==> config.mk <==
export PLATFORM = ihp-sg13g2
export DESIGN_NAME = cache_mem_arbiter
export DESIGN_NICKNAME = d
export VERILOG_FILES = /design/src/rtl/cache_mem_arbiter.sv
export SDC_FILE = /design/constraint.sdc
export NUM_CORES = 1
export LEC_CHECK = 0
export BUFFER_PORTS_ARGS = -buffer_cell sg13g2_buf_2
export CELL_PAD_IN_SITES_DETAIL_PLACEMENT = 0
export CELL_PAD_IN_SITES_GLOBAL_PLACEMENT = 2
export CORE_MARGIN = 22
export CORE_UTILIZATION = 15
export CTS_BUF_LIST = sg13g2_buf_8
export DETAILED_ROUTE_END_ITERATION = 10
export PLACE_DENSITY_LB_ADDON = 0.1
export SYNTH_ARGS = -nofsm -noshare
export SYNTH_HDL_FRONTEND = slang
export SYNTH_SLANG_ARGS = --single-unit
==> constraint.sdc <==
create_clock -name clk -period 1.5 [get_ports clk]
set_input_delay 0.3 -clock clk [delete_from_list [all_inputs] [get_ports clk]]
set_output_delay 0.3 -clock clk [all_outputs]
set_load 0.02 [all_outputs]
==> src/rtl/cache_mem_arbiter.sv <==
// rtl/cache_mem_arbiter.sv - round-robin arbiter sharing one memory bus between iCache and dCache
module cache_mem_arbiter #(
    parameter int LINE_WORDS = 8,
    parameter int ADDR_W     = 32,
    parameter int CNT_W      = $clog2(LINE_WORDS) + 1
) (
    input  logic              clk,
    input  logic              reset,
    input  logic              i_req,
    input  logic [ADDR_W-1:0] i_addr,
    input  logic              i_single,
    output logic              i_addr_ok,
    output logic              i_data_ok,
    output logic [31:0]       i_rdata,
    input  logic              d_req,
    input  logic              d_wr,
    input  logic [1:0]        d_size,
    input  logic [ADDR_W-1:0] d_addr,
    input  logic [31:0]       d_wdata,
    input  logic              d_single,
    output logic              d_addr_ok,
    output logic              d_data_ok,
    output logic [31:0]       d_rdata,
    output logic              mem_req,
    output logic              mem_wr,
    output logic [1:0]        mem_size,
    output logic [ADDR_W-1:0] mem_addr,
    output logic [31:0]       mem_wdata,
    input  logic              mem_addr_ok,
    input  logic              mem_data_ok,
    input  logic [31:0]       mem_rdata,
    output logic              busy
);

    typedef enum logic [1:0] {IDLE, GNT_I, GNT_D} state_t;

    state_t           state;
    logic             last_d;
    logic [CNT_W-1:0] target;
    logic [CNT_W-1:0] addr_cnt;
    logic [CNT_W-1:0] data_cnt;
    logic             addr_full;

    localparam logic [CNT_W-1:0] LINE_CNT = CNT_W'(LINE_WORDS);
    localparam logic [CNT_W-1:0] ONE_CNT  = CNT_W'(1);

    assign addr_full = (addr_cnt == target);

    // Bus side and master side are pure steering from the granted master.
    always_comb begin
        mem_req   = 1'b0;
        mem_wr    = 1'b0;
        mem_size  = 2'b00;
        mem_addr  = '0;
        mem_wdata = '0;
        i_addr_ok = 1'b0;
        i_data_ok = 1'b0;
        i_rdata   = '0;
        d_addr_ok = 1'b0;
        d_data_ok = 1'b0;
        d_rdata   = '0;
        busy      = 1'b0;
        case (state)
            GNT_I: begin
                busy      = 1'b1;
                mem_req   = i_req & ~addr_full;
                mem_size  = 2'b10;
                mem_addr  = i_addr;
                i_addr_ok = mem_addr_ok;
                i_data_ok = mem_data_ok;
                i_rdata   = mem_rdata;
            end
            GNT_D: begin
                busy      = 1'b1;
                mem_req   = d_req & ~addr_full;
                mem_wr    = d_wr;
                mem_size  = d_size;
                mem_addr  = d_addr;
                mem_wdata = d_wdata;
                d_addr_ok = mem_addr_ok;
                d_data_ok = mem_data_ok;
                d_rdata   = mem_rdata;
            end
            default: ;
        endcase
    end

    always_ff @(posedge clk) begin
        if (reset) begin
            state    <= IDLE;
            last_d   <= 1'b0;
            target   <= '0;
            addr_cnt <= '0;
            data_cnt <= '0;
        end else begin
            case (state)
                IDLE: begin
                    // On a tie the master that did not go last wins.
                    if (d_req && (!i_req || !last_d)) begin
                        state  <= GNT_D;
                        last_d <= 1'b1;
                        target <= d_single ? ONE_CNT : LINE_CNT;
                    end else if (i_req) begin
                        state  <= GNT_I;
                        last_d <= 1'b0;
                        target <= i_single ? ONE_CNT : LINE_CNT;
                    end
                end
                default: begin
                    if (mem_req && mem_addr_ok)
                        addr_cnt <= addr_cnt + ONE_CNT;
                    if (mem_data_ok) begin
                        if (data_cnt == target - ONE_CNT) begin
                            state    <= IDLE;
                            addr_cnt <= '0;
                            data_cnt <= '0;
                        end else begin
                            data_cnt <= data_cnt + ONE_CNT;
                        end
                    end
                end
            endcase
        end
    end

endmodule

* Yosys cells after proc, flatten, opt, wreduce, memory -nomap -nowiden
Index checks and enable logic that the tools add are counted.
** Word-level totals
- Memories kept :: 0
- Word-level logic and storage cells :: 57
- Bits in writable memories :: 0
- Input bits :: 139
- ROM bits :: 0
- Bits in registers :: 15
- Output and inout port bits :: 137
- Bits in latches :: 0
** Cells by class
- Eq/ne operators :: 5
- Multiplexer cells :: 27
- Bitwise logic cells :: 4
- Divide/modulo/power cells :: 0
- $add $sub $neg :: 3
- $lt $le $gt $ge :: 0
- $mul :: 0
- Reduce and logical (&&, ||, !) cells :: 13
- Shift operators :: 0
** Operator list (number)
- $mux W32 :: 3
- $pmux W32 S2 :: 1
- $mux W4 :: 8
- $mux W2 :: 5
- $add A4 B1 Y4 const B :: 2
- $eq A4 B4 Y1 :: 2
- $mux W1 :: 8
- $reduce_bool A2 Y1 :: 3
- $pmux W2 S2 :: 1
- $reduce_and A2 Y1 :: 2
- $sub A4 B1 Y4 const B :: 1
- $ne A3 B3 Y1 const B :: 1
- $reduce_and A3 Y1 :: 1
- $and A1 B1 Y1 :: 2
- $eq A2 B1 Y1 const B :: 1
- $eq A2 B2 Y1 const B :: 1
- $logic_and A1 B1 Y1 :: 2
- $logic_not A1 Y1 :: 2
- $logic_not A2 Y1 :: 1
- $not A1 Y1 :: 2
- $pmux W1 S2 :: 1
- $reduce_or A2 Y1 :: 1
- $logic_or A1 B1 Y1 :: 1

* Logic depth before layout (Yosys ltp)
Gate-level depths: netlist (run 1).
- Depth in word-level cells :: 8
- Depth in mapped cells :: 5
- Gate-level depth less buffers :: 5

* Worst setup path after synthesis (run 1)
OpenSTA, ideal clock, no wires.
- Path type :: register -> output
- Start :: reg state[0]
- End :: out i_rdata[0]
- Path buffers :: 3
- Data arrival time :: 0.771 ns
- Cell stages (with the launch flop) :: 6
- Slack :: 0.429 ns
- Required time :: 1.200 ns
- Cells stage by stage :: dfrbpq_1 > nor2b_1 > buf_2 > buf_8 > buf_2 > and2_1
** On the way
- Word-level cells in the longest chain between the ends :: 2
** RTL lines
- start: declaration :: RTL line 37 : state_t state;
- start signal: assignment :: RTL line 90 : state <= IDLE;
- start signal: assignment :: RTL line 100 : state <= GNT_D;
- start signal: assignment :: RTL line 104 : state <= GNT_I;
- $eq A2 B1 Y1 :: RTL line 63 : case (state)
- $mux W32 :: RTL line 63
- end: declaration :: RTL line 14 : output logic [31:0] i_rdata,
Every way passes these cells.

* Final worst setup path (run 1)
- Start :: reg state[0]
- End :: out i_rdata[19]
The elaborated chain is that of the path after synthesis.

==> impl_results.html, run 1 <==
<table>
<tr><th>Metric</th><th>Value</th></tr>
<tr><th colspan="2">Status</th></tr>
<tr><td>Run status</td><td>completed</td></tr>
<tr><th colspan="2">Power and ir drop</th></tr>
<tr><td>Total power</td><td>1.73 mW</td></tr>
<tr><td>Share of power burned in registers</td><td>30.1%</td></tr>
<tr><td>Total internal power</td><td>1.09 mW</td></tr>
<tr><td>Areal power density over the cells</td><td>300 nW/um^2</td></tr>
<tr><td>Net switching fraction of the power</td><td>36.9%</td></tr>
<tr><td>Reported leakage power</td><td>858 nW</td></tr>
<tr><td>Clk network pwr share</td><td>13.7%</td></tr>
<tr><td>Peak VDD IR</td><td>2580 uV</td></tr>
<tr><td>NetSw</td><td>638 uW</td></tr>
<tr><td>Part of the power in combinational logic</td><td>56.2%</td></tr>
<tr><th colspan="2">Worst setup path</th></tr>
<tr><td>RR Startpoint</td><td>state[1]$_SDFFE_PP0P_</td></tr>
<tr><td>CP Class</td><td>reg -&gt; out</td></tr>
<tr><td>Slack of the worst reg-to-reg path</td><td>0.57 ns</td></tr>
<tr><td>Endpoint of the worst-slack reg-to-reg timing path</td><td>addr_cnt[3]$_SDFFE_PP0N_</td></tr>
<tr><td>Worst setup EP type</td><td>output port</td></tr>
<tr><td>CP max FO</td><td>8</td></tr>
<tr><td>Type of element launching the critical path</td><td>register</td></tr>
<tr><td>Data arrival time of the critical path</td><td>1.09 ns</td></tr>
<tr><td>Worst-case reg-to-reg path depth</td><td>5</td></tr>
<tr><td>Required time reported for the critical path endpoint</td><td>1.20 ns</td></tr>
<tr><th colspan="2">Final layout</th></tr>
<tr><td>Fraction of final layout cells sized beyond drive strength 1</td><td>52.1%</td></tr>
<tr><td>Area of combinational cells with multiple inputs</td><td>1940 sq um</td></tr>
<tr><td>Area used by sequential logic in the layout</td><td>640 sq um</td></tr>
<tr><td>Ant diodes</td><td>0</td></tr>
<tr><td>Fillers</td><td>1389</td></tr>
<tr><td>Final design area excluding fillers</td><td>5760 sq um</td></tr>
<tr><td>P&amp;R area growth vs syn</td><td>94.7%</td></tr>
<tr><td>Net total in the final layout</td><td>712</td></tr>
<tr><td>Non-filler cells, final</td><td>572</td></tr>
<tr><th colspan="2">Timing</th></tr>
<tr><td>Final setup vio count</td><td>0</td></tr>
<tr><td>Headroom to the max-slew limit</td><td>91.2%</td></tr>
<tr><td>Final Hold Violating Endpoints</td><td>0</td></tr>
<tr><td>Final hold slack</td><td>0.300 ns</td></tr>
<tr><td>Pins over their fanout limit</td><td>0</td></tr>
<tr><td>Total Negative Setup Slacks</td><td>0 ns</td></tr>
<tr><td>Min cycle time layout</td><td>1.39 ns</td></tr>
<tr><td>Slew at the pin with the worst max-slew slack</td><td>0.219 ns</td></tr>
<tr><td>Setup skew after layout</td><td>0.00234 ns</td></tr>
<tr><td>Setup repair after global routing missed its margin</td><td>no</td></tr>
<tr><td>Number of pins exceeding their max-slew limit in the final report</td><td>0</td></tr>
<tr><td>Final worst-path cycle share</td><td>92.6%</td></tr>
<tr><td>Achievable Freq</td><td>720 MHz</td></tr>
<tr><th colspan="2">Logic synthesis</th></tr>
<tr><td>Gate count after technology mapping</td><td>267</td></tr>
<tr><td>YS warnings</td><td>1</td></tr>
<tr><td>Summed instance area of the synthesized netlist</td><td>2960 sq um</td></tr>
<tr><td>Synthesized flop and latch total</td><td>13</td></tr>
<tr><td>Number of distinct library cells after synthesis</td><td>29</td></tr>
<tr><td>Prevailing post-synth register cell</td><td>dfrbpq_1</td></tr>
<tr><td>Largest cells by area after synthesis</td><td>and2_1 (32%), dfrbpq_1 (22%), a22oi_1 (12%)</td></tr>
<tr><td>Most instantiated library cell after synthesis</td><td>and2_1</td></tr>
<tr><td>Top cell types by occurrence after synthesis</td><td>and2_1 (104), inv_1 (35), a22oi_1 (32)</td></tr>
<tr><td>Cell type with the highest aggregate area in the netlist</td><td>and2_1</td></tr>
<tr><td>Sequential-to-total area share from yosys stat</td><td>21.5%</td></tr>
<tr><td>Avg Cell Area, Syn</td><td>11.1 sq um</td></tr>
<tr><td>Share of Yosys cell area claimed by the top area cell type</td><td>31.9%</td></tr>
<tr><th colspan="2">Die</th></tr>
<tr><td># Taps</td><td>0</td></tr>
<tr><td>Floorplan core area</td><td>19100 sq um</td></tr>
<tr><td>Chip width</td><td>184 microns</td></tr>
<tr><td>Initial Util</td><td>15.5%</td></tr>
<tr><td>Die span in y</td><td>184 microns</td></tr>
<tr><td># rows</td><td>36</td></tr>
<tr><td>Die area</td><td>34000 sq um</td></tr>
<tr><td>Number of primary I/O pins</td><td>276</td></tr>
<tr><th colspan="2">Detailed routing</th></tr>
<tr><td>Number of optimization iterations in the first detailed-route pass</td><td>4</td></tr>
<tr><td>Wirelength, routed</td><td>17700 microns</td></tr>
<tr><td>First-iteration detailed-routing DRC count</td><td>124</td></tr>
<tr><td>Antenna viol nets, final</td><td>0</td></tr>
<tr><td>Total via count in the routed design</td><td>2672</td></tr>
<tr><td>Average wire per standard cell</td><td>30.9 microns</td></tr>
<tr><td>Via-per-instance ratio</td><td>4.67</td></tr>
<tr><td>DRC violations left</td><td>0</td></tr>
<tr><th colspan="2">Clock network</th></tr>
<tr><td>Number of hold buffers added after CTS</td><td>0</td></tr>
<tr><td>Number of sinks on the clock net</td><td>13</td></tr>
<tr><td>Clk Tree Root Cell</td><td>buf_8</td></tr>
<tr><td>Worst-path clk slew</td><td>0.03 ns</td></tr>
<tr><td>Source-to-sink clock delay at the later pin of the worst-skew pair</td><td>0.13 ns</td></tr>
<tr><td>Deepest level of the CTS H-tree</td><td>1</td></tr>
<tr><td>Max Root-Sink Buffers</td><td>2</td></tr>
<tr><td>Inserted Clock Buffers</td><td>3</td></tr>
<tr><td>TritonCTS clock tree</td><td>done</td></tr>
<tr><th colspan="2">Min path</th></tr>
<tr><td>Worst hold-check path type</td><td>reg -&gt; reg</td></tr>
<tr><td>Count of cells along the worst hold path</td><td>2</td></tr>
<tr><td>Endpoint, Worst Hold</td><td>last_d$_SDFFE_PP0P_</td></tr>
<tr><td>Beginning of the worst hold path</td><td>last_d$_SDFFE_PP0P_</td></tr>
<tr><th colspan="2">GRT</th></tr>
<tr><td>Total routing resource utilization after global routing</td><td>6.42%</td></tr>
<tr><td>Residual overflow from global routing</td><td>0</td></tr>
<tr><td>Initial antenna violation count</td><td>0</td></tr>
<tr><td>Number of global-route vias before repair</td><td>2717</td></tr>
<tr><td>Global-route wire length before repair</td><td>23100 microns</td></tr>
<tr><td>Pin count of the biggest net entering global routing</td><td>9</td></tr>
<tr><th colspan="2">Placement</th></tr>
<tr><td>Post-DP HPWL</td><td>16300 microns</td></tr>
<tr><td>Buffers on Ports</td><td>275</td></tr>
<tr><td>Placer congestion estimate</td><td>0.642</td></tr>
<tr><td>Dpl cell area</td><td>5620 sq um</td></tr>
<tr><td>Dpl cells</td><td>566</td></tr>
<tr><th colspan="2">Job</th></tr>
<tr><td>Max-cap viol count</td><td>0</td></tr>
</table>
power groups by stage:
stage | Combinational [mW] | Clock, mW | Sequential (mW)
final | 0.972 | 0.237 | 0.520
after global routing | 1.05 | 0.258 | 0.523
after CTS | 0.969 | 0.247 | 0.518
after detailed placement | 0.963 | 0 | 0.522
after global placement | 0.975 | 0 | 0.521
after floorplan | 0.499 | 0 | 0.517
worst max path at each step:
| stage | startpoint | end | slack (ns) | depth (start not counted) |
|---|---|---|---|---|
| after floorplan | state[0]$_SDFFE_PP0P_ | i_rdata[0] | 0.43 | 5 |
| after global placement | state[0]$_SDFFE_PP0P_ | i_rdata[14] | 0.17 | 6 |
| after detailed placement | state[0]$_SDFFE_PP0P_ | i_rdata[19] | 0.12 | 6 |
| after CTS | state[1]$_SDFFE_PP0P_ | mem_size[1] | -0.001 | 5 |
| after global routing | state[0]$_SDFFE_PP0P_ | i_rdata[19] | 0.02 | 6 |
| final | state[0]$_SDFFE_PP0P_ | i_rdata[19] | 0.11 | 6 |
worst max-delay path: stages, from the launching register on:
cell and delay [ns]:
dfrbpq_2 0.22, nor2b_2 0.16, buf_8 0.10, buf_1 0.13, buf_1 0.14, and2_1 0.11
buf_2 0.10
flip-flops by register name (all words and copies together), names as in the netlist:
signal and cells:
data_cnt 4, last_d 1, target 2, state 2, addr_cnt 4
logic make-up after synthesis:
logic type	share of synthesized area, %
flip-flops	21.5
AO/OA/AOI/OAI	15.7
XOR/XNOR	4.91
multiplexers	0.614
AND/OR/NAND/NOR	44.3
buffers and inverters	12.6
other	0.245
final cells by class:
class / instances / share of cell area, %
inverters: 35 / 3.31
clock buffers: 3 / 1.23
flip-flops and latches: 13 / 11.1
repair buffers: 308 / 48.8
clock inverters: 1 / 0.0945
multi-input cells: 199 / 33.8
tie cells: 13 / 1.64
placed cells by master, fill, tap and decap left out:
cell type / synthesis / final
nand3b_1: 2 / 2
buf_2: 16 / 283
dfrbpq_2: 0 / 2
nand3_1: 2 / 2
inv_1: 35 / 36
a21o_1: 1 / 1
dfrbpq_1: 13 / 11
nand2b_2: 1 / 1
xnor2_1: 3 / 3
nand2_1: 9 / 9
mux2_1: 1 / 1
or2_1: 2 / 2
nor2_1: 12 / 12
buf_1: 2 / 20
nand2b_1: 1 / 1
buf_4: 0 / 2
nor2b_1: 3 / 2
nor4_1: 1 / 1
tiehi: 1 / 13
o21ai_1: 4 / 4
nor2b_2: 1 / 2
or4_1: 1 / 1
buf_8: 1 / 6
nor3_1: 3 / 3
xor2_1: 7 / 7
a21oi_1: 6 / 6
nor4_2: 1 / 1
a22oi_1: 32 / 32
and4_1: 1 / 1
and2_1: 104 / 104
a21oi_2: 1 / 1
repair_timing:
| item | CTS | global route |
|---|---|---|
| setup buffers | 0 | 2 |
| gates resized for setup | 3 | 6 |
| endpoints found under the setup margin | 12 | 65 |
layer usage:
metal	global-route usage, %	vias up	wire length, microns
Metal4	0	0	114
Metal5	0	-	0
Metal1	-	1452	-
Metal2	16.6	1199	9940
Metal3	9.89	21	7600
through the flow:
step / util (%) / setup WS (ns)
after floorplan: - / 0.429
after global placement: 29.5 / 0.165
after detailed placement: 29.5 / 0.115
after CTS: 29.9 / -0.000982
after global routing: 30.2 / 0.0159
final: 30.2 / 0.111
(Power assumes the default switching activity.)
==> inputs of run 2 (changes only) <==
==> constraint.sdc (replaced) <==
create_clock -name clk -period 1.7 [get_ports clk]
set_input_delay 0.34 -clock clk [delete_from_list [all_inputs] [get_ports clk]]
set_output_delay 0.34 -clock clk [all_outputs]
set_load 0.02 [all_outputs]
==> run 2 against run 1 <==
Utilization decreased by 0.52 points. Largest cell class unchanged. Sequential share of layout area increased by 0.13 points. First-iteration DRC count increased by 12%. Critical path type unchanged. Clock-buffer cell count unchanged. Critical endpoint is now d_rdata[16]. Via count increased by 0.52%.
==> impl_results.html, run 2 (synthesis gave the netlist of run 1 again) <==
<table>
<tr><th>Metric</th><th>Value</th></tr>
<tr><th colspan="2">Final layout</th></tr>
<tr><td>Top Registers</td><td>addr_cnt (4), data_cnt (4) (unchanged)</td></tr>
<tr><td>Non-filler cells, final</td><td>570 (was 572)</td></tr>
<tr><td>Fraction of final layout cells sized beyond drive strength 1</td><td>49.5% (was 52.1%)</td></tr>
<tr><td>Fillers</td><td>1380 (was 1389)</td></tr>
<tr><td>Net total in the final layout</td><td>710 (was 712)</td></tr>
<tr><td>P&amp;R area growth vs syn</td><td>91.3% (was 94.7%)</td></tr>
<tr><td>Commonest non-fill, non-tap cell in the layout</td><td>buf_2 (unchanged)</td></tr>
<tr><td>Ant diodes</td><td>0 (unchanged)</td></tr>
<tr><td>Highest-count cells in the layout ignoring fill and taps</td><td>buf_2 (275), and2_1 (104), inv_1 (36) (was buf_2 (283), and2_1 (104), inv_1 (36))</td></tr>
<tr><th colspan="2">Worst setup path</th></tr>
<tr><td>Largest stage delay, worst path</td><td>0.25 ns (was 0.22 ns)</td></tr>
<tr><td>Required time reported for the critical path endpoint</td><td>1.36 ns (was 1.20 ns)</td></tr>
<tr><td>Endpoint of the worst-slack reg-to-reg timing path</td><td>addr_cnt[3]$_SDFFE_PP0N_ (unchanged)</td></tr>
<tr><td>Worst-case reg-to-reg path depth</td><td>5 (unchanged)</td></tr>
<tr><td>Data arrival time of the critical path</td><td>1.21 ns (was 1.09 ns)</td></tr>
<tr><td>Slowest-stage cell, CP</td><td>dfrbpq_1 (was dfrbpq_2)</td></tr>
<tr><td>Slack of the worst reg-to-reg path</td><td>0.75 ns (was 0.57 ns)</td></tr>
<tr><td>Worst setup EP type</td><td>output port (unchanged)</td></tr>
<tr><td>Top delay family on crit path</td><td>buffers and inverters (unchanged)</td></tr>
<tr><td>CP Class</td><td>reg -&gt; out (unchanged)</td></tr>
<tr><td>Dominant cell type by count on the critical path</td><td>buf_1 (unchanged)</td></tr>
<tr><td>Critical path, cell by cell</td><td>nor2b_2, buf_1, buf_1, and2_1, buf_2 (was nor2b_2, buf_8, buf_1, buf_1, and2_1, buf_2)</td></tr>
<tr><td>Crit path buffers/inverters</td><td>3 (was 4)</td></tr>
<tr><td>Type of element launching the critical path</td><td>register (unchanged)</td></tr>
<tr><td>RR Startpoint</td><td>state[0]$_SDFFE_PP0P_ (was state[1]$_SDFFE_PP0P_)</td></tr>
<tr><td>CP max FO</td><td>8 (unchanged)</td></tr>
<tr><th colspan="2">Power and ir drop</th></tr>
<tr><td>Total power</td><td>1.49 mW (was 1.73 mW)</td></tr>
<tr><td>Areal power density over the cells</td><td>264 nW/um^2 (was 300 nW/um^2)</td></tr>
<tr><td>Reported leakage power</td><td>865 nW (was 858 nW)</td></tr>
<tr><td>Peak VDD IR</td><td>1510 uV (was 2580 uV)</td></tr>
<tr><th colspan="2">Detailed routing</th></tr>
<tr><td>Number of optimization iterations in the first detailed-route pass</td><td>4 (unchanged)</td></tr>
<tr><td>Antenna viol nets, final</td><td>0 (unchanged)</td></tr>
<tr><td>Average wire per standard cell</td><td>31.4 microns (was 30.9 microns)</td></tr>
<tr><td>Wirelength, routed</td><td>17900 microns (was 17700 microns)</td></tr>
<tr><td>First-iteration detailed-routing DRC count</td><td>139 (was 124)</td></tr>
<tr><td>Via-per-instance ratio</td><td>4.71 (was 4.67)</td></tr>
<tr><td>Total via count in the routed design</td><td>2686 (was 2672)</td></tr>
<tr><td>DRC violations left</td><td>0 (unchanged)</td></tr>
<tr><th colspan="2">Min path</th></tr>
<tr><td>Worst hold-check path type</td><td>reg -&gt; reg (unchanged)</td></tr>
<tr><td>Beginning of the worst hold path</td><td>last_d$_SDFFE_PP0P_ (unchanged)</td></tr>
<tr><td>Count of cells along the worst hold path</td><td>2 (unchanged)</td></tr>
<tr><td>Endpoint, Worst Hold</td><td>last_d$_SDFFE_PP0P_ (unchanged)</td></tr>
<tr><th colspan="2">Timing</th></tr>
<tr><td>Number of pins exceeding their max-slew limit in the final report</td><td>0 (unchanged)</td></tr>
<tr><td>Final worst-path cycle share</td><td>91.1%</td></tr>
<tr><td>Setup skew after layout</td><td>0.000910 ns (was 0.00234 ns)</td></tr>
<tr><td>Headroom to the max-slew limit</td><td>90.7% (was 91.2%)</td></tr>
<tr><td>Setup repair after global routing missed its margin</td><td>no (unchanged)</td></tr>
<tr><td>Achievable Freq</td><td>646 MHz</td></tr>
<tr><td>Final setup vio count</td><td>0 (unchanged)</td></tr>
<tr><td>Pins over their fanout limit</td><td>0 (unchanged)</td></tr>
<tr><td>Final hold slack</td><td>0.294 ns (was 0.300 ns)</td></tr>
<tr><td>Min cycle time layout</td><td>1.55 ns</td></tr>
<tr><td>Final critical-path setup slack</td><td>0.152 ns (was 0.111 ns)</td></tr>
<tr><td>Slew at the pin with the worst max-slew slack</td><td>0.232 ns (was 0.219 ns)</td></tr>
<tr><td>Final Hold Violating Endpoints</td><td>0 (unchanged)</td></tr>
<tr><td>Total Negative Setup Slacks</td><td>0 ns (unchanged)</td></tr>
<tr><th colspan="2">GRT</th></tr>
<tr><td>Initial antenna violation count</td><td>0 (unchanged)</td></tr>
<tr><td>Residual overflow from global routing</td><td>0 (unchanged)</td></tr>
<tr><td>Pin count of the biggest net entering global routing</td><td>9 (unchanged)</td></tr>
<tr><td>Total routing resource utilization after global routing</td><td>6.58% (was 6.42%)</td></tr>
<tr><td>Number of global-route vias before repair</td><td>2644 (was 2717)</td></tr>
<tr><td>Global-route wire length before repair</td><td>23700 microns (was 23100 microns)</td></tr>
<tr><th colspan="2">Clock network</th></tr>
<tr><td>Post-CTS sizing</td><td>0 (was 3)</td></tr>
<tr><td>Number of sinks on the clock net</td><td>13 (unchanged)</td></tr>
<tr><td>Number of hold buffers added after CTS</td><td>0 (unchanged)</td></tr>
<tr><td>Clk Tree Root Cell</td><td>buf_8 (unchanged)</td></tr>
<tr><td>Deepest level of the CTS H-tree</td><td>1 (unchanged)</td></tr>
<tr><td>Source-to-sink clock delay at the later pin of the worst-skew pair</td><td>0.13 ns (about the same)</td></tr>
<tr><td>Worst-path clk slew</td><td>0.03 ns (about the same)</td></tr>
<tr><td># Post-CTS Setup Buffers</td><td>0 (unchanged)</td></tr>
<tr><td>Max Root-Sink Buffers</td><td>2 (unchanged)</td></tr>
<tr><td>TritonCTS clock tree</td><td>done (unchanged)</td></tr>
<tr><td>Inserted Clock Buffers</td><td>3 (unchanged)</td></tr>
<tr><th colspan="2">Die</th></tr>
<tr><td>Floorplan core area</td><td>19100 sq um (unchanged)</td></tr>
<tr><td>Number of primary I/O pins</td><td>276 (unchanged)</td></tr>
<tr><td>Initial Util</td><td>15.5% (unchanged)</td></tr>
<tr><td>Chip width</td><td>184 microns (unchanged)</td></tr>
<tr><td>Die span in y</td><td>184 microns (unchanged)</td></tr>
<tr><td># rows</td><td>36 (unchanged)</td></tr>
<tr><td># Taps</td><td>0 (unchanged)</td></tr>
<tr><td>Die area</td><td>34000 sq um (unchanged)</td></tr>
<tr><th colspan="2">Placement</th></tr>
<tr><td>Dpl cells</td><td>566 (unchanged)</td></tr>
<tr><td>Placer congestion estimate</td><td>0.656 (was 0.642)</td></tr>
<tr><td>Post-DP HPWL</td><td>16400 microns (was 16300 microns)</td></tr>
<tr><td>Buffers on Ports</td><td>275 (unchanged)</td></tr>
<tr><td>Pre-CTS setup slack</td><td>0.274 ns (was 0.115 ns)</td></tr>
<tr><th colspan="2">Status</th></tr>
<tr><td>Run status</td><td>completed (unchanged)</td></tr>
<tr><th colspan="2">Job</th></tr>
<tr><td>Max-cap viol count</td><td>0 (unchanged)</td></tr>
</table>
[run 2: cell types whose count changed in the layout (fill, tap and decap cells not counted)]
cell,before,now
buf_1,20,31
dfrbpq_1,11,13
nor2b_2,2,1
nor2b_1,2,3
buf_4,2,0
dfrbpq_2,2,0
buf_2,283,275
buf_8,6,3
[run 2: worst max-delay path by stage]
stage	from	end	slack [ns]	depth (start not counted)
after floorplan	state[0]$_SDFFE_PP0P_	i_rdata[0]	0.59	5
after global placement	state[0]$_SDFFE_PP0P_	mem_addr[31]	0.31	6
after detailed placement	state[0]$_SDFFE_PP0P_	i_rdata[3]	0.27	5
after CTS	state[0]$_SDFFE_PP0P_	i_rdata[29]	0.12	5
after global routing	state[1]$_SDFFE_PP0P_	mem_addr[4]	0.003	6
final	state[1]$_SDFFE_PP0P_	d_rdata[16]	0.15	5
[run 2: metrics by stage]
step	cell area (sq um)	utilization (%)
2_1_floorplan	3040	-
3_3_place_gp	5580	29.3
3_5_place_dp	5580	29.3
4_1_cts	5660	29.7
5_1_grt	5660	29.7
6_report	5660	29.7
[run 2: area by class of cell]
cell class	count	area (sq um)	share of cell area, %
flip-flops and latches	13	637	11.3
clock buffers	3	70.8	1.25
tie cells	13	94.3	1.67
repair buffers	306	2720	48.1
inverters	35	191	3.37
multi-input cells	199	1940	34.3
clock inverters	1	5.44	0.0962
[run 2: worst reg2reg max path, stage by stage (launching register included)]
cell	delay, ns
dfrbpq_1	0.25
nand3b_1	0.16
a21oi_2	0.12
nand3_1	0.11
xor2_1	0.11
nor2_1	0.06
[run 2: where the power goes]
group          switching [mW]  total, mW  internal, mW
Clock                  0.0753      0.208         0.132
Combinational           0.470      0.831         0.361
Sequential             0.0149      0.456         0.441
Total                   0.560       1.49         0.934
[run 2: routing by layer]
layer	share of wire, %	routed length, microns	up-vias	GRT usage (%)
Metal1	-	-	1449	-
Metal2	57	10200	1203	17.4
Metal3	42	7500	32	9.83
Metal4	1.1	205	2	0
Metal5	0.12	21	-	0
